$ cat src/rtl/mem_port_arbiter_if.sv
// Bus bundle for mem_port_arbiter: the fetch requester (f_*), the data
// requester (d_*), the shared memory port (mem_*) and debug status.
//   master : the arbiter side (drives grants, done pulses, rdata and mem_*)
//   slave  : the CPU stages plus memory model (drive requests, mem_ready/rdata)
interface mem_port_arbiter_if #(
    parameter int ADDR_W = 16,
    parameter int DATA_W = 32
);
    logic              f_req;
    logic [ADDR_W-1:0] f_addr;
    logic              f_gnt;
    logic              f_done;
    logic [DATA_W-1:0] f_rdata;

    logic              d_req;
    logic              d_we;
    logic [ADDR_W-1:0] d_addr;
    logic [DATA_W-1:0] d_wdata;
    logic              d_gnt;
    logic              d_done;
    logic [DATA_W-1:0] d_rdata;

    logic              mem_req;
    logic              mem_we;
    logic [ADDR_W-1:0] mem_addr;
    logic [DATA_W-1:0] mem_wdata;
    logic              mem_ready;
    logic [DATA_W-1:0] mem_rdata;

    logic              timeout;
    logic [1:0]        arb_state;

    modport master (
        input  f_req, f_addr, d_req, d_we, d_addr, d_wdata, mem_ready, mem_rdata,
        output f_gnt, f_done, f_rdata, d_gnt, d_done, d_rdata,
               mem_req, mem_we, mem_addr, mem_wdata, timeout, arb_state
    );

    modport slave (
        output f_req, f_addr, d_req, d_we, d_addr, d_wdata, mem_ready, mem_rdata,
        input  f_gnt, f_done, f_rdata, d_gnt, d_done, d_rdata,
               mem_req, mem_we, mem_addr, mem_wdata, timeout, arb_state
    );
endinterface

$ cat src/rtl/mem_port_arbiter.sv
// mem_port_arbiter: shares one memory port between the fetch stage (F) and
// the load/store stage (D) with round-robin priority on conflicts. Each grant
// runs one req/ready transaction with a bounded wait and a one-cycle done.
// Ports:
//   clk   - system clock, rising edge
//   reset - asynchronous, active-low
//   bus   - mem_port_arbiter_if.master (requests, grants, mem port, debug)
//
// state  | meaning
// IDLE   | port free; f_req/d_req sampled here only
// BUSY_F | fetch owns the port, waiting for mem_ready
// BUSY_D | data access owns the port, waiting for mem_ready
// RESP   | done pulse to owner (plus timeout if aborted), back to IDLE
module mem_port_arbiter #(
    parameter int ADDR_W   = 16,
    parameter int DATA_W   = 32,
    parameter int MAX_WAIT = 15
) (
    input  logic                  clk,
    input  logic                  reset,
    mem_port_arbiter_if.master    bus
);
    typedef enum logic [1:0] {
        IDLE   = 2'b00,
        BUSY_F = 2'b01,
        BUSY_D = 2'b10,
        RESP   = 2'b11
    } arb_state_t;

    localparam int CNT_W = (MAX_WAIT < 2) ? 1 : $clog2(MAX_WAIT + 1);
    localparam int CNT_LAST_I = (MAX_WAIT > 0) ? (MAX_WAIT - 1) : 0;
    localparam logic [CNT_W-1:0] CNT_LAST = CNT_W'(CNT_LAST_I);
    localparam logic [CNT_W-1:0] CNT_SAT  = '1;

    arb_state_t        state_q, state_d;
    logic              last_owner_q, last_owner_d;   // 1 = D won the last conflict
    logic              owner_q, owner_d;             // 1 = D owns current transaction
    logic [CNT_W-1:0]  wait_cnt_q, wait_cnt_d;
    logic              mem_req_q, mem_req_d;
    logic              mem_we_q, mem_we_d;
    logic [ADDR_W-1:0] mem_addr_q, mem_addr_d;
    logic [DATA_W-1:0] mem_wdata_q, mem_wdata_d;
    logic [DATA_W-1:0] f_rdata_q, f_rdata_d;
    logic [DATA_W-1:0] d_rdata_q, d_rdata_d;
    logic              timeout_q, timeout_d;

    logic start;
    logic pick_d;

    always_ff @(posedge clk or negedge reset) begin
        if (!reset) begin
            state_q      <= IDLE;
            last_owner_q <= 1'b1;
            owner_q      <= 1'b0;
            wait_cnt_q   <= '0;
            mem_req_q    <= 1'b0;
            mem_we_q     <= 1'b0;
            mem_addr_q   <= '0;
            mem_wdata_q  <= '0;
            f_rdata_q    <= '0;
            d_rdata_q    <= '0;
            timeout_q    <= 1'b0;
        end else begin
            state_q      <= state_d;
            last_owner_q <= last_owner_d;
            owner_q      <= owner_d;
            wait_cnt_q   <= wait_cnt_d;
            mem_req_q    <= mem_req_d;
            mem_we_q     <= mem_we_d;
            mem_addr_q   <= mem_addr_d;
            mem_wdata_q  <= mem_wdata_d;
            f_rdata_q    <= f_rdata_d;
            d_rdata_q    <= d_rdata_d;
            timeout_q    <= timeout_d;
        end
    end

    always_comb begin
        state_d      = state_q;
        last_owner_d = last_owner_q;
        owner_d      = owner_q;
        wait_cnt_d   = wait_cnt_q;
        mem_req_d    = mem_req_q;
        mem_we_d     = mem_we_q;
        mem_addr_d   = mem_addr_q;
        mem_wdata_d  = mem_wdata_q;
        f_rdata_d    = f_rdata_q;
        d_rdata_d    = d_rdata_q;
        timeout_d    = 1'b0;            // only ever high for the RESP cycle
        start        = 1'b0;
        pick_d       = 1'b0;

        case (state_q)
            IDLE: begin
                if (bus.f_req && bus.d_req) begin
                    start        = 1'b1;
                    pick_d       = !last_owner_q;
                    last_owner_d = !last_owner_q;
                end else if (bus.f_req) begin
                    start = 1'b1;
                end else if (bus.d_req) begin
                    start  = 1'b1;
                    pick_d = 1'b1;
                end
                if (start) begin
                    state_d     = pick_d ? BUSY_D : BUSY_F;
                    owner_d     = pick_d;
                    mem_req_d   = 1'b1;
                    mem_we_d    = pick_d && bus.d_we;
                    mem_addr_d  = pick_d ? bus.d_addr : bus.f_addr;
                    mem_wdata_d = pick_d ? bus.d_wdata : '0;
                    wait_cnt_d  = '0;
                end
            end
            BUSY_F, BUSY_D: begin
                if (bus.mem_ready) begin
                    state_d   = RESP;
                    mem_req_d = 1'b0;
                    if (!mem_we_q) begin
                        if (owner_q) d_rdata_d = bus.mem_rdata;
                        else         f_rdata_d = bus.mem_rdata;
                    end
                end else if ((MAX_WAIT > 0) && (wait_cnt_q == CNT_LAST)) begin
                    state_d   = RESP;
                    mem_req_d = 1'b0;
                    timeout_d = 1'b1;
                end else if (wait_cnt_q != CNT_SAT) begin
                    wait_cnt_d = wait_cnt_q + CNT_W'(1);
                end
            end
            RESP: begin
                state_d = IDLE;
            end
            default: begin
                state_d = IDLE;
            end
        endcase
    end

    assign bus.f_gnt     = (state_q == BUSY_F);
    assign bus.d_gnt     = (state_q == BUSY_D);
    assign bus.f_done    = (state_q == RESP) && !owner_q;
    assign bus.d_done    = (state_q == RESP) && owner_q;
    assign bus.f_rdata   = f_rdata_q;
    assign bus.d_rdata   = d_rdata_q;
    assign bus.mem_req   = mem_req_q;
    assign bus.mem_we    = mem_we_q;
    assign bus.mem_addr  = mem_addr_q;
    assign bus.mem_wdata = mem_wdata_q;
    assign bus.timeout   = timeout_q;
    assign bus.arb_state = state_q;
endmodule

$ cat src/flat_wrapper.sv
// flat-port wrapper written by rule: the top's interface ports become plain ports
module mem_port_arbiter_flat 
#(
    parameter int ADDR_W   = 16,
    parameter int DATA_W   = 32,
    parameter int MAX_WAIT = 15
)
  (clk, reset, bus_f_req, bus_f_addr, bus_d_req, bus_d_we, bus_d_addr, bus_d_wdata, bus_mem_ready, bus_mem_rdata, bus_f_gnt, bus_f_done, bus_f_rdata, bus_d_gnt, bus_d_done, bus_d_rdata, bus_mem_req, bus_mem_we, bus_mem_addr, bus_mem_wdata, bus_timeout, bus_arb_state);
  mem_port_arbiter_if #(.ADDR_W(ADDR_W), .DATA_W(DATA_W)) bus_i ();
  input  logic clk;
  input  logic reset;
  input wire logic [$bits(bus_i.f_req)-1:0] bus_f_req;
  input wire logic [$bits(bus_i.f_addr)-1:0] bus_f_addr;
  input wire logic [$bits(bus_i.d_req)-1:0] bus_d_req;
  input wire logic [$bits(bus_i.d_we)-1:0] bus_d_we;
  input wire logic [$bits(bus_i.d_addr)-1:0] bus_d_addr;
  input wire logic [$bits(bus_i.d_wdata)-1:0] bus_d_wdata;
  input wire logic [$bits(bus_i.mem_ready)-1:0] bus_mem_ready;
  input wire logic [$bits(bus_i.mem_rdata)-1:0] bus_mem_rdata;
  output wire logic [$bits(bus_i.f_gnt)-1:0] bus_f_gnt;
  output wire logic [$bits(bus_i.f_done)-1:0] bus_f_done;
  output wire logic [$bits(bus_i.f_rdata)-1:0] bus_f_rdata;
  output wire logic [$bits(bus_i.d_gnt)-1:0] bus_d_gnt;
  output wire logic [$bits(bus_i.d_done)-1:0] bus_d_done;
  output wire logic [$bits(bus_i.d_rdata)-1:0] bus_d_rdata;
  output wire logic [$bits(bus_i.mem_req)-1:0] bus_mem_req;
  output wire logic [$bits(bus_i.mem_we)-1:0] bus_mem_we;
  output wire logic [$bits(bus_i.mem_addr)-1:0] bus_mem_addr;
  output wire logic [$bits(bus_i.mem_wdata)-1:0] bus_mem_wdata;
  output wire logic [$bits(bus_i.timeout)-1:0] bus_timeout;
  output wire logic [$bits(bus_i.arb_state)-1:0] bus_arb_state;
  assign bus_i.f_req = bus_f_req;
  assign bus_i.f_addr = bus_f_addr;
  assign bus_i.d_req = bus_d_req;
  assign bus_i.d_we = bus_d_we;
  assign bus_i.d_addr = bus_d_addr;
  assign bus_i.d_wdata = bus_d_wdata;
  assign bus_i.mem_ready = bus_mem_ready;
  assign bus_i.mem_rdata = bus_mem_rdata;
  assign bus_f_gnt = bus_i.f_gnt;
  assign bus_f_done = bus_i.f_done;
  assign bus_f_rdata = bus_i.f_rdata;
  assign bus_d_gnt = bus_i.d_gnt;
  assign bus_d_done = bus_i.d_done;
  assign bus_d_rdata = bus_i.d_rdata;
  assign bus_mem_req = bus_i.mem_req;
  assign bus_mem_we = bus_i.mem_we;
  assign bus_mem_addr = bus_i.mem_addr;
  assign bus_mem_wdata = bus_i.mem_wdata;
  assign bus_timeout = bus_i.timeout;
  assign bus_arb_state = bus_i.arb_state;
  mem_port_arbiter #(.ADDR_W(ADDR_W), .DATA_W(DATA_W), .MAX_WAIT(MAX_WAIT)) u_core (.clk(clk), .reset(reset), .bus(bus_i));
endmodule
$ cat config.mk
export PLATFORM = ihp-sg13g2
export DESIGN_NAME = mem_port_arbiter_flat
export DESIGN_NICKNAME = d
export VERILOG_FILES = /design/src/rtl/mem_port_arbiter_if.sv /design/src/rtl/mem_port_arbiter.sv /design/src/flat_wrapper.sv
export SDC_FILE = /design/constraint.sdc
export NUM_CORES = 1
export LEC_CHECK = 0
export BUFFER_PORTS_ARGS = -buffer_cell sg13g2_buf_2
export CORE_MARGIN = 20
export CORE_UTILIZATION = 45
export CTS_BUF_LIST = sg13g2_buf_4 sg13g2_buf_8
export CTS_CLUSTER_DIAMETER = 150
export DETAILED_ROUTE_END_ITERATION = 10
export PLACE_DENSITY = 0.81
export SYNTH_ARGS = -nofsm -noshare
export SYNTH_HDL_FRONTEND = slang
export SYNTH_SLANG_ARGS = --single-unit
$ cat constraint.sdc
create_clock -name clk -period 1.2 [get_ports clk]
set_input_delay 0.12 -clock clk [delete_from_list [all_inputs] [get_ports clk]]
set_output_delay 0.12 -clock clk [all_outputs]
set_load 0.005 [all_outputs]
* Word level (Yosys, flattened, before mapping)
Index checks and enable logic that the tools add are counted.
Word-level totals: output and inout port bits 121, bits of input ports 102, word-level logic and storage cells 66, register bits 123
Cells by class: add/sub/neg operators 1, eq/ne operators 10, muxes and demuxes 26, reductions and logical operators 16, bitwise gates (word level) 2
Operators with widths (number):
- 2-to-1 mux 32 bit | 1
- 2-to-1 mux 16 bit | 1
- 2-to-1 mux 4 bit | 4
- 2-to-1 mux 1 bit | 13
- 2-to-1 mux 2 bit | 4
- case mux 4 bit (2 select lines) | 1
- AND reduction 4 bit | 2
- inequality test 2 bit (second input constant) | 3
- case mux 2 bit (3 select lines) | 1
- AND reduction 2 bit | 3
- AND reduction 5 bit | 1
- adder 4 x 1 -> 4 bit (second input constant) | 1
- == test 2 bit (second input constant) | 2
- == test 4 bit (second input constant) | 1
- logical AND 1 bit | 4
- inequality test 4 bit (second input constant) | 1
- inequality test 3 x 2 -> 1 bit (second input constant) | 1
- AND reduction 3 bit | 1
- == test 2 x 1 -> 1 bit (second input constant) | 1
- logical NOT 1 bit | 2
- logical NOT 2 bit | 1
- inequality test 2 x 1 -> 1 bit (second input constant) | 1
- inverter 1 bit | 2
- case mux 1 bit (2 select lines) | 1
- 2 further kinds | 2

* Longest topological paths before layout
Gate-level depths: netlist of the first run.
word-level depth 7, mapped depth 7, mapped depth without buffers 4

* Worst setup path after synthesis of the first run
Ideal clock, no wire load.
path type register to register, start point register u_core.state_q[1], in the netlist u_core.bus.arb_state[1], end point register u_core.f_rdata_q[0], in the netlist u_core.bus.f_rdata[0], setup time 0.122 ns, data arrival time 1.064 ns, path buffers 1, period minus slack after synthesis 1.186 ns, slack 0.014 ns, stages on the path, launching flop included 5, data required time 1.078 ns, path through dfrbpq_1 xnor2_1 nor4_2 buf_8 mux2_1
Between the ends: longest elaborated chain between the ends 3, elaborated cells between the ends (all ways) 4, those cells by class eq/ne: 2; reduce/logical: 2
Ends and longest elaborated chain:
- start, declared | RTL line mem_port_arbiter.sv:35 | arb_state_t state_q, state_d;
- start signal, assigned | RTL line mem_port_arbiter.sv:64 | state_q <= state_d;
- == test 2 x 1 -> 1 bit / == test 2 bit (equally long branches) | RTL line mem_port_arbiter.sv:93 | case (state_q)
- OR reduction 2 bit (*) | RTL line mem_port_arbiter.sv:93
- AND reduction 4 bit (no source line) (*)
- end signal, assigned | RTL line mem_port_arbiter.sv:72 | f_rdata_q <= f_rdata_d;
- end, declared | RTL line mem_port_arbiter.sv:43 | logic [DATA_W-1:0] f_rdata_q, f_rdata_d;
Mark *: on every way between the ends. The rest lies on a longest branch, timed or not. A chain may end at the register's enable or synchronous reset.

* Worst setup path in the final report of the first run
start point register u_core.state_q[1], in the netlist u_core.bus.arb_state[1], end point register u_core.d_rdata_q[17], in the netlist u_core.bus.d_rdata[17]
Between the ends: longest elaborated chain between the ends 3, elaborated cells between the ends (all ways) 4, those cells by class eq/ne: 2; reduce/logical: 2
Ends and longest elaborated chain:
- == test 2 x 1 -> 1 bit / == test 2 bit (equally long branches) | RTL line mem_port_arbiter.sv:93
- OR reduction 2 bit (*) | RTL line mem_port_arbiter.sv:93
- AND reduction 4 bit (no source line) (*)
- end signal, assigned | RTL line mem_port_arbiter.sv:73 | d_rdata_q <= d_rdata_d;
- end, declared | RTL line mem_port_arbiter.sv:44 | logic [DATA_W-1:0] d_rdata_q, d_rdata_d;
Marked as above.

==> flow_metrics.env, run 1 <==
export IMPL_post_place_ws_ps=50.6
export IMPL_drv_cap=0
export IMPL_antenna_found_initial=0
export IMPL_fin_crit_ps=1120
export IMPL_synthFlopType="dfrbpq_1"
export IMPL_wl_per_cell_um=30.5
export IMPL_synth_area_um2=9220
export IMPL_die_area_um2=33500
export IMPL_tap_cells=0
export IMPL_cpPeakStageDelay_ps=310
export IMPL_yosys_cell_types_count=27
export IMPL_area_growth_pct=41.5
export IMPL_grt_usage_pct=8.64
export IMPL_relSlewSlack_pct=90.7
export IMPL_setup_tns_final_ps=0
export IMPL_ios=223
export IMPL_cts_buffers=49
export IMPL_required_ps=1370
export IMPL_grt_max_degree=17
export IMPL_setup_violations=0
export IMPL_yosysSeqAreaShare_pct=65.4
export IMPL_hp_class="in -> reg"
export IMPL_start_util_pct=46.2
export IMPL_wl_metal2_um=11900
export IMPL_avgViaCountPerCell=5.44
export IMPL_holdWs_ps=10.2
export IMPL_ant_nets=0
export IMPL_die_y_um=183
export IMPL_grt_pass1_vias=4349
export IMPL_synth_most_common_cell="dfrbpq_1"
export IMPL_drv_fanout=1
export IMPL_violations="fanout limit"
export IMPL_r2r_start="u_core.bus.arb_state[1]"
export IMPL_yosysWarnings=1
export IMPL_hold_path_endpoint="u_core.bus.mem_wdata[5]"
export IMPL_power_density_nw_per_um2=1390
export IMPL_outcome="finished, violations left"
export IMPL_hold_start="bus_d_wdata[5]"
export IMPL_dp_hpwl_um=17300
export IMPL_antenna_cells=0
export IMPL_worst_path_buf_inv=1
export IMPL_rsz0062_at_grt="no"
export IMPL_clk_pin_slew_worst_paths_ps=20
export IMPL_r2r_end="u_core.bus.d_rdata[17]"
export IMPL_cts_root_buf="buf_8"
export IMPL_p_leak_uw=0.554
export IMPL_drtIter0Drc=109
export IMPL_final_util_pct=65.4
export IMPL_hold_violations=0
export IMPL_path_class="reg -> reg"
export IMPL_dieWidth_um=183
export IMPL_port_buffers=222
export IMPL_drc=0
export IMPL_crit_family="simple AND/OR/NAND/NOR gates"
export IMPL_clock_fmax_mhz=894
export IMPL_insertion_delay_ps=300
export IMPL_nNetsFinal=826
export IMPL_cts_max_level=5
export IMPL_holdPathStages=3
export IMPL_drv_slew=0
export IMPL_power_uw=18100
export IMPL_fin_crit_sh_pct=93.2
export IMPL_ir_worst_vdd_v=0.0112
export IMPL_wl_metal3_um=10000
export IMPL_cts_buffer_depth=3
export IMPL_synth_fp_nets=493
export IMPL_wl_um=22200
export IMPL_fp_coreArea_um2=19900
export IMPL_worst_slew_pin_slew_ps=233
export IMPL_numClockSinks=123
export IMPL_cp_max_fo=7
export IMPL_cp_end_kind="register"
export IMPL_synth_top_area_share_pct=65.4
export IMPL_cts_tree="built"
export IMPL_dr_pass1_iters=4
export IMPL_rows=37
export IMPL_fin_worst_skew_ps=8.02
export IMPL_fill_cells=901
export IMPL_path_cells="xnor2_1 > or4_2 > buf_1 > mux2_1"
export IMPL_drive_above_1_share_pct=41.0
export IMPL_grt_pass1_wl_um=32400
export IMPL_vias=3956
export IMPL_slowest_stage="or4_2"
export IMPL_synthTopCellsByArea="dfrbpq_1, mux2_1, o21ai_1"
export IMPL_routabilityCongestion=0.579
export IMPL_syn_area_per_cell_um2=23.6
export IMPL_yosysTopAreaCell="dfrbpq_1"
export IMPL_synthCells=391
export IMPL_cp_arrival_ps=1290
export IMPL_ys_top_cells_by_count="dfrbpq_1, mux2_1, o21ai_1, inv_1, nand2_1"
export IMPL_grt_overflow=0
export IMPL_wl_metal4_um=264
export IMPL_regToRegSetupSlack_ps=80
export IMPL_ys_seq_elements=123
export IMPL_finalWorstSetupSlack_ps=81.3
export IMPL_start_kind="register"
export IMPL_reg2regPathDepth=4
[worst register-to-register path, delay by kind of cell, from the launching register on]
| kind | cells | stage delay [ps] |
|---|---|---|
| xor gates and xnor gates | 1 | 150 |
| muxes | 1 | 170 |
| and+or+nand+nor | 1 | 310 |
| buffers and inverters | 1 | 170 |
| DFF | 1 | 200 |
[sequential cells by signal, indices dropped and copies added, names as in the netlist]
| signal | flops |
|---|---|
| u_core.bus.mem_addr | 16 |
| u_core.bus.arb_state | 2 |
| u_core.wait_cnt_q | 4 |
| u_core.bus.d_rdata | 32 |
| u_core.bus.mem_we | 1 |
| u_core.bus.mem_req | 1 |
| u_core.bus.f_rdata | 32 |
| u_core.bus.mem_wdata | 32 |
| u_core.owner_q | 1 |
| u_core.bus.timeout | 1 |
| u_core.last_owner_q | 1 |
[cell families (layout without fill, tap and decap cells)]
logic type	count (synthesis)	count (layout)	share of synthesized area, %
xor+xnor	2	2	0.315
flops	123	123	65.4
compound gates	49	49	4.92
simple gates	62	62	5.63
buf+inv	58	394	4.61
mux	97	97	19.1
[stage by stage]
| step | std cells | area (µm²) |
|---|---|---|
| 2_1_floorplan | 391 | 9220 |
| 3_3_place_gp | 655 | 11600 |
| 3_5_place_dp | 655 | 11600 |
| 4_1_cts | 722 | 12900 |
| 5_1_grt | 727 | 13000 |
| 6_report | 727 | 13000 |
[how the worst max path moves through the flow]
stage / slack [ps] / from / depth (start not counted) / to
3_3_place_gp: 110 / u_core.bus.arb_state[1] / 5 / u_core.bus.f_rdata[26]
5_1_grt: 20 / u_core.bus.arb_state[1] / 4 / u_core.bus.d_rdata[24]
3_5_place_dp: 50 / u_core.bus.arb_state[1] / 5 / u_core.bus.f_rdata[30]
4_1_cts: 20 / u_core.bus.arb_state[1] / 5 / u_core.bus.f_rdata[22]
2_1_floorplan: 10 / u_core.bus.arb_state[1] / 4 / u_core.bus.f_rdata[0]
6_report: 80 / u_core.bus.arb_state[1] / 4 / u_core.bus.d_rdata[17]
[layout by cell type, fill, tap and decap left out, types with 2 or more instances in the layout]
master,netlist,layout
a21oi_1,4,4
a22oi_1,3,3
and2_1,2,2
buf_1,11,42
buf_2,2,234
buf_4,3,4
buf_8,3,53
dfrbpq_1,123,123
dlygate4sd3_1,0,17
inv_1,39,44
mux2_1,95,95
mux2_2,2,2
nand2_1,36,36
nor2_1,7,7
nor2b_1,4,4
nor3_1,2,2
o21ai_1,41,41
or2_1,2,2
or2_2,2,2
xnor2_1,2,2
[power by group]
group	total [µW]	internal (µW)	switching, µW
combinational	4580	2720	1860
sequential	9160	8400	757
clock	4350	2990	1360
total	18100	14100	3980
[per-layer routing]
| layer | vias up | part of all wire, % | track usage (%) |
|---|---|---|---|
| Metal5 | - | 0.023 | 0 |
| Metal4 | 2 | 1.2 | 0.0941 |
| Metal3 | 46 | 45 | 14.0 |
| Metal2 | 1812 | 54 | 21.3 |
| Metal1 | 2096 | - | - |
[timing repair]
item / CTS / global route
hold endpoints to repair: 13 / 4
endpoints found under the setup margin: 0 / 14
hold buffers: 13 / 4
resized for setup: 0 / 4
setup buffers: 0 / 1
[cell type report]
class	count	area, µm²	share of cell area [%]
clock buffer	49	1160	8.86
clock inverter	5	27.2	0.209
inverter	39	212	1.63
multi-input combinational	210	2770	21.2
sequential	123	6030	46.2
timing repair buffer	301	2860	21.9
Note: power is estimated with default switching activity, not from simulation.
==> inputs of run 2 (changes only) <==
--- a/config.mk
+++ b/config.mk
@@ -7,11 +7,10 @@
 export LEC_CHECK = 0
 export BUFFER_PORTS_ARGS = -buffer_cell sg13g2_buf_2
 export CORE_MARGIN = 20
-export CORE_UTILIZATION = 45
-export CTS_BUF_LIST = sg13g2_buf_4 sg13g2_buf_8
+export CORE_UTILIZATION = 44
 export CTS_CLUSTER_DIAMETER = 150
 export DETAILED_ROUTE_END_ITERATION = 10
-export PLACE_DENSITY = 0.81
+export PLACE_DENSITY = 0.79
 export SYNTH_ARGS = -nofsm -noshare
 export SYNTH_HDL_FRONTEND = slang
 export SYNTH_SLANG_ARGS = --single-unit
==> flow_metrics.env, run 2 (synthesis results as in run 1) <==
export IMPL_drc=0
export IMPL_p_leak_uw=0.529
export IMPL_comb_power_share_pct=24.2
export IMPL_r2r_end="u_core.bus.f_rdata[6]"
export IMPL_final_common_cell="buf_2"
export IMPL_port_buffers=222
export IMPL_drv_cap=0
export IMPL_fin_crit_sh_pct=93.3
export IMPL_antenna_found_initial=0
export IMPL_fp_coreArea_um2=20200
export IMPL_ir_worst_vdd_v=0.0188
export IMPL_path_class="reg -> reg"
export IMPL_ant_nets=0
export IMPL_cts_root_buf="buf_8"
export IMPL_holdWs_ps=21.4
export IMPL_dpl_instance_area_um2=11600
export IMPL_register_area_um2=6030
export IMPL_cts_max_level=5
export IMPL_grt_pass1_vias=4609
export IMPL_wl_metal3_um=10500
export IMPL_wl_um=25200
export IMPL_holdPathStages=3
export IMPL_wl_metal4_um=611
export IMPL_die_y_um=185
export IMPL_grt_overflow=0
export IMPL_design_area_um2=14200
export IMPL_fin_worst_skew_ps=21.0
export IMPL_hp_class="in -> reg"
export IMPL_reg2regPathDepth=5
export IMPL_p_int_uw=15100
export IMPL_pwr_share_clk_pct=28.6
export IMPL_violations="fanout limit"
export IMPL_rows=37
export IMPL_regToRegSetupSlack_ps=80
export IMPL_drv_fanout=1
export IMPL_p_sw_share_pct=22.5
export IMPL_most_common_layout_cells="buf_2, dfrbpq_1, mux2_1"
export IMPL_postCtsSetupBuffers=0
export IMPL_drv_slew=0
export IMPL_cp_arrival_ps=1370
export IMPL_wl_metal2_um=14000
export IMPL_outcome="finished, violations left"
export IMPL_r2r_start="u_core.bus.arb_state[1]"
export IMPL_rsz0062_at_grt="no"
export IMPL_power_density_nw_per_um2=1370
export IMPL_wl_per_cell_um=32.2
export IMPL_dr_pass1_iters=4
export IMPL_grt_pass1_wl_um=36600
export IMPL_cp_max_fo=8
export IMPL_cts_tree="built"
export IMPL_nNetsFinal=881
export IMPL_insertion_delay_ps=370
export IMPL_avgViaCountPerCell=5.53
export IMPL_clock_fmax_mhz=894
export IMPL_seqPwrFrac_pct=47.2
export IMPL_cts_buffers=49
export IMPL_dieWidth_um=185
export IMPL_setup_violations=0
export IMPL_antenna_cells=0
export IMPL_hold_start="bus_d_req"
export IMPL_cp_end_kind="register"
export IMPL_numClockSinks=123
export IMPL_required_ps=1450
export IMPL_fin_crit_ps=1120
export IMPL_vias=4322
export IMPL_die_area_um2=34100
export IMPL_relSlewSlack_pct=90.7
export IMPL_start_kind="register"
export IMPL_start_util_pct=45.6
export IMPL_cts_buffer_depth=3
export IMPL_ios=223
export IMPL_hold_violations=0
export IMPL_worst_slew_pin_slew_ps=234
export IMPL_p_sw_uw=4400
export IMPL_setup_tns_final_ps=0
export IMPL_area_growth_pct=54.3
export IMPL_clk_pin_slew_worst_paths_ps=30
export IMPL_grt_usage_pct=9.76
export IMPL_drive_above_1_share_pct=37.7
export IMPL_dp_hpwl_um=17300
export IMPL_routabilityCongestion=0.573
export IMPL_multi_input_area_um2=2770
export IMPL_drtIter0Drc=291
export IMPL_fill_cells=821
export IMPL_hold_path_endpoint="u_core.bus.mem_req"
export IMPL_grt_max_degree=17
export IMPL_tap_cells=0
-- run 2: changes by cell type in the layout (fill, tap and decap cells not counted) --
cell / change
dlygate4sd3_1: +51
buf_8: -18
buf_16: +16
buf_1: +8
buf_2: -1
buf_4: -1
nor2_1: -1
nor2_2: +1
-- run 2: power by group through the flow --
stage,registers [µW],logic (µW),clock network (µW)
finish,9220,4720,5570
CTS,9180,4690,5570
floorplan,9060,2160,0
detailed placement,9200,4510,0
global placement,9130,4380,0
global route,9370,5120,5840
-- run 2: final cells by class --
cell class | count | area share, %
multi-input cells | 210 | 19.5
clock inverters | 5 | 0.191
inverters | 39 | 1.49
clock buffers | 49 | 10.6
flip-flops and latches | 123 | 42.4
repair buffers | 356 | 25.9
-- run 2: metrics by stage --
step / cells / total power, µW / worst slack [ps] / utilization, %
6_report: 782 / 19500 / 81.0 / 70.4
5_1_grt: 782 / 20300 / 5.76 / 70.4
4_1_cts: 782 / 19400 / 80.9 / 70.3
3_5_place_dp: 660 / 13700 / 80.4 / 57.3
3_3_place_gp: 660 / 13500 / 120 / 57.3
2_1_floorplan: 391 / 11200 / 14.0 / -
-- run 2: critical path, cell delays in order (launching register included) --
cell and delay [ps]:
dfrbpq_1 210, xnor2_1 150, nor4_2 150, buf_8 130, buf_2 160, mux2_1 200
-- run 2: per-layer routing --
layer   up-vias  share of wire [%]  track usage, %
Metal1     2201                  -               -
Metal2     2008                 56            26.0
Metal3      109                 42            14.3
Metal4        4                2.4           0.133
Metal5        -              0.024               0
-- run 2: worst max path at each step --
stage               slack [ps]                endpoint  depth (start not counted)                     from
floorplan                   10   u_core.bus.f_rdata[0]                          4  u_core.bus.arb_state[1]
global placement           120  u_core.bus.f_rdata[30]                          5  u_core.bus.arb_state[1]
detailed placement          80  u_core.bus.mem_addr[2]                          4  u_core.bus.arb_state[1]
CTS                         80  u_core.bus.mem_addr[2]                          4  u_core.bus.arb_state[1]
global route                 6  u_core.bus.f_rdata[10]                          5  u_core.bus.arb_state[1]
finish                      80   u_core.bus.f_rdata[6]                          5  u_core.bus.arb_state[1]
-- run 2: timing repair --
item / in CTS / in global routing
endpoints found under the hold margin: 100 / 0
resized for setup: 0 / 2
hold buffers: 68 / 0
setup endpoints to repair: 0 / 11
==> inputs of run 3 (changes only) <==
--- a/config.mk
+++ b/config.mk
@@ -10,6 +10,7 @@
 export CORE_UTILIZATION = 44
 export CTS_CLUSTER_DIAMETER = 150
 export DETAILED_ROUTE_END_ITERATION = 10
+export HOLD_SLACK_MARGIN = 0.08
 export PLACE_DENSITY = 0.79
 export SYNTH_ARGS = -nofsm -noshare
 export SYNTH_HDL_FRONTEND = slang
==> flow_metrics.env, run 3 (synthesis results as in run 1) <==
export IMPL_drv_slew=0
export IMPL_dieWidth_um=185
export IMPL_vias=4510
export IMPL_grt_pass1_vias=4749
export IMPL_routabilityCongestion=0.573
export IMPL_dp_cells=660
export IMPL_wl_metal4_um=729
export IMPL_final_common_cell="buf_2"
export IMPL_clk_pin_slew_worst_paths_ps=30
export IMPL_required_ps=1450
export IMPL_slowest_stage="dfrbpq_1"
export IMPL_grt_overflow=0
export IMPL_comb_power_share_pct=24.5
export IMPL_grt_usage_pct=10.2
export IMPL_cts_buffers=49
export IMPL_setup_tns_final_ps=0
export IMPL_relSlewSlack_pct=90.6
export IMPL_drc=0
export IMPL_power_density_nw_per_um2=1330
export IMPL_worst_path_buf_inv=2
export IMPL_die_area_um2=34100
export IMPL_stdcell_count=816
export IMPL_outcome="finished, violations left"
export IMPL_p_sw_uw=4450
export IMPL_start_util_pct=45.6
export IMPL_drtIter0Drc=296
export IMPL_tap_cells=0
export IMPL_insertion_delay_ps=370
export IMPL_rows=37
export IMPL_drv_fanout=1
export IMPL_antenna_cells=0
export IMPL_final_util_pct=73.1
export IMPL_port_buffers=222
export IMPL_grt_pass1_wl_um=38200
export IMPL_setup_violations=0
export IMPL_drv_cap=0
export IMPL_cp_end_kind="register"
export IMPL_grt_max_degree=17
export IMPL_drive_above_1_share_pct=36.2
export IMPL_cp_arrival_ps=1370
export IMPL_cts_max_level=5
export IMPL_p_int_uw=15200
export IMPL_p_sw_share_pct=22.7
export IMPL_start_kind="register"
export IMPL_cts_buffer_depth=3
export IMPL_postCtsSetupBuffers=0
export IMPL_path_cells="xnor2_1 > nor4_2 > buf_8 > buf_2 > mux2_1"
export IMPL_rsz0062_at_grt="no"
export IMPL_wl_metal3_um=10600
export IMPL_numClockSinks=123
export IMPL_die_y_um=185
export IMPL_wl_metal2_um=15000
export IMPL_crit_family="buffers and inverters"
export IMPL_worst_slew_pin_slew_ps=235
export IMPL_ios=223
export IMPL_ir_worst_vdd_v=0.0188
export IMPL_pwr_share_clk_pct=28.4
export IMPL_most_common_layout_cells="buf_2, dfrbpq_1, dlygate4sd3_1"
export IMPL_path_class="reg -> reg"
export IMPL_p_leak_uw=0.508
export IMPL_dp_hpwl_um=17300
export IMPL_cts_root_buf="buf_8"
export IMPL_antenna_found_initial=0
export IMPL_fill_cells=775
export IMPL_fin_crit_ps=1120
export IMPL_area_growth_pct=60.3
export IMPL_clock_fmax_mhz=892
export IMPL_cpPeakStageDelay_ps=210
export IMPL_fin_worst_skew_ps=23.7
export IMPL_cp_max_fo=8
export IMPL_dr_pass1_iters=4
export IMPL_wl_um=26300
export IMPL_hold_violations=0
export IMPL_seqPwrFrac_pct=47.0
export IMPL_hp_class="reg -> reg"
export IMPL_nNetsFinal=915
export IMPL_fp_coreArea_um2=20200
export IMPL_cts_tree="built"
export IMPL_fin_crit_sh_pct=93.4
export IMPL_ant_nets=0
export IMPL_avgViaCountPerCell=5.53
export IMPL_violations="fanout limit"
export IMPL_wl_per_cell_um=32.3
## run 3: cell count changes in the layout (fill, tap and decap cells not counted)
| cell | previous run | this run |
|---|---|---|
| dlygate4sd3_1 | 68 | 102 |
## run 3: worst reg2reg max path: stages (launching register included)
cell	delay, ps
dfrbpq_1	210
xnor2_1	150
nor4_2	150
buf_8	130
buf_2	160
mux2_1	200
## run 3: area by class of cell
class / instances / area, µm² / area share, %
flip-flops and latches: 123 / 6030 / 40.8
repair buffers: 390 / 4230 / 28.7
multi-input cells: 210 / 2770 / 18.7
clock buffers: 49 / 1500 / 10.2
inverters: 39 / 212 / 1.44
clock inverters: 5 / 27.2 / 0.184
## run 3: what timing repair did
item	CTS	global route
hold endpoints to repair	120	0
endpoints found under the setup margin	0	11
hold buffers	102	0
resized for setup	0	2
## run 3: power by group through the flow
stage	Clock [µW]	Sequential (µW)	Combinational, µW
after floorplan	0	9060	2160
after global placement	0	9130	4380
after detailed placement	0	9200	4510
after CTS	5570	9180	4750
after global routing	5840	9370	5210
final	5580	9230	4810
## run 3: stage by stage
stage | instance area (µm²) | total power, µW | hold WS (ps) | worst slack [ps]
2_1_floorplan | 9220 | 11200 | 217 | 14.0
3_3_place_gp | 11600 | 13500 | 271 | 120
3_5_place_dp | 11600 | 13700 | 276 | 80.4
4_1_cts | 14800 | 19500 | 283 | 80.9
5_1_grt | 14800 | 20400 | 280 | 5.76
6_report | 14800 | 19600 | 280 | 78.9
## run 3: layer usage
layer / vias up / share of wire (%) / GRT usage [%]
Metal5: - / 0.015 / 0
Metal4: 2 / 2.8 / 0.252
Metal3: 116 / 40 / 14.3
Metal2: 2126 / 57 / 27.9
Metal1: 2266 / - / -
## run 3: worst paths after layout
kind                       cells after the start                        to                     start  slack (ps)
setup / recovery                               5     u_core.bus.f_rdata[6]   u_core.bus.arb_state[1]          80
hold / removal                                 2  u_core.bus.mem_wdata[13]  u_core.bus.mem_wdata[13]         280
setup reg to reg                               5     u_core.bus.f_rdata[6]   u_core.bus.arb_state[1]          80
hold reg to reg                                2  u_core.bus.mem_wdata[13]  u_core.bus.mem_wdata[13]         280
max in group asynchronous                      4         u_core.bus.mem_we                     reset         340
min in group asynchronous                      2    u_core.bus.d_rdata[18]                     reset         330
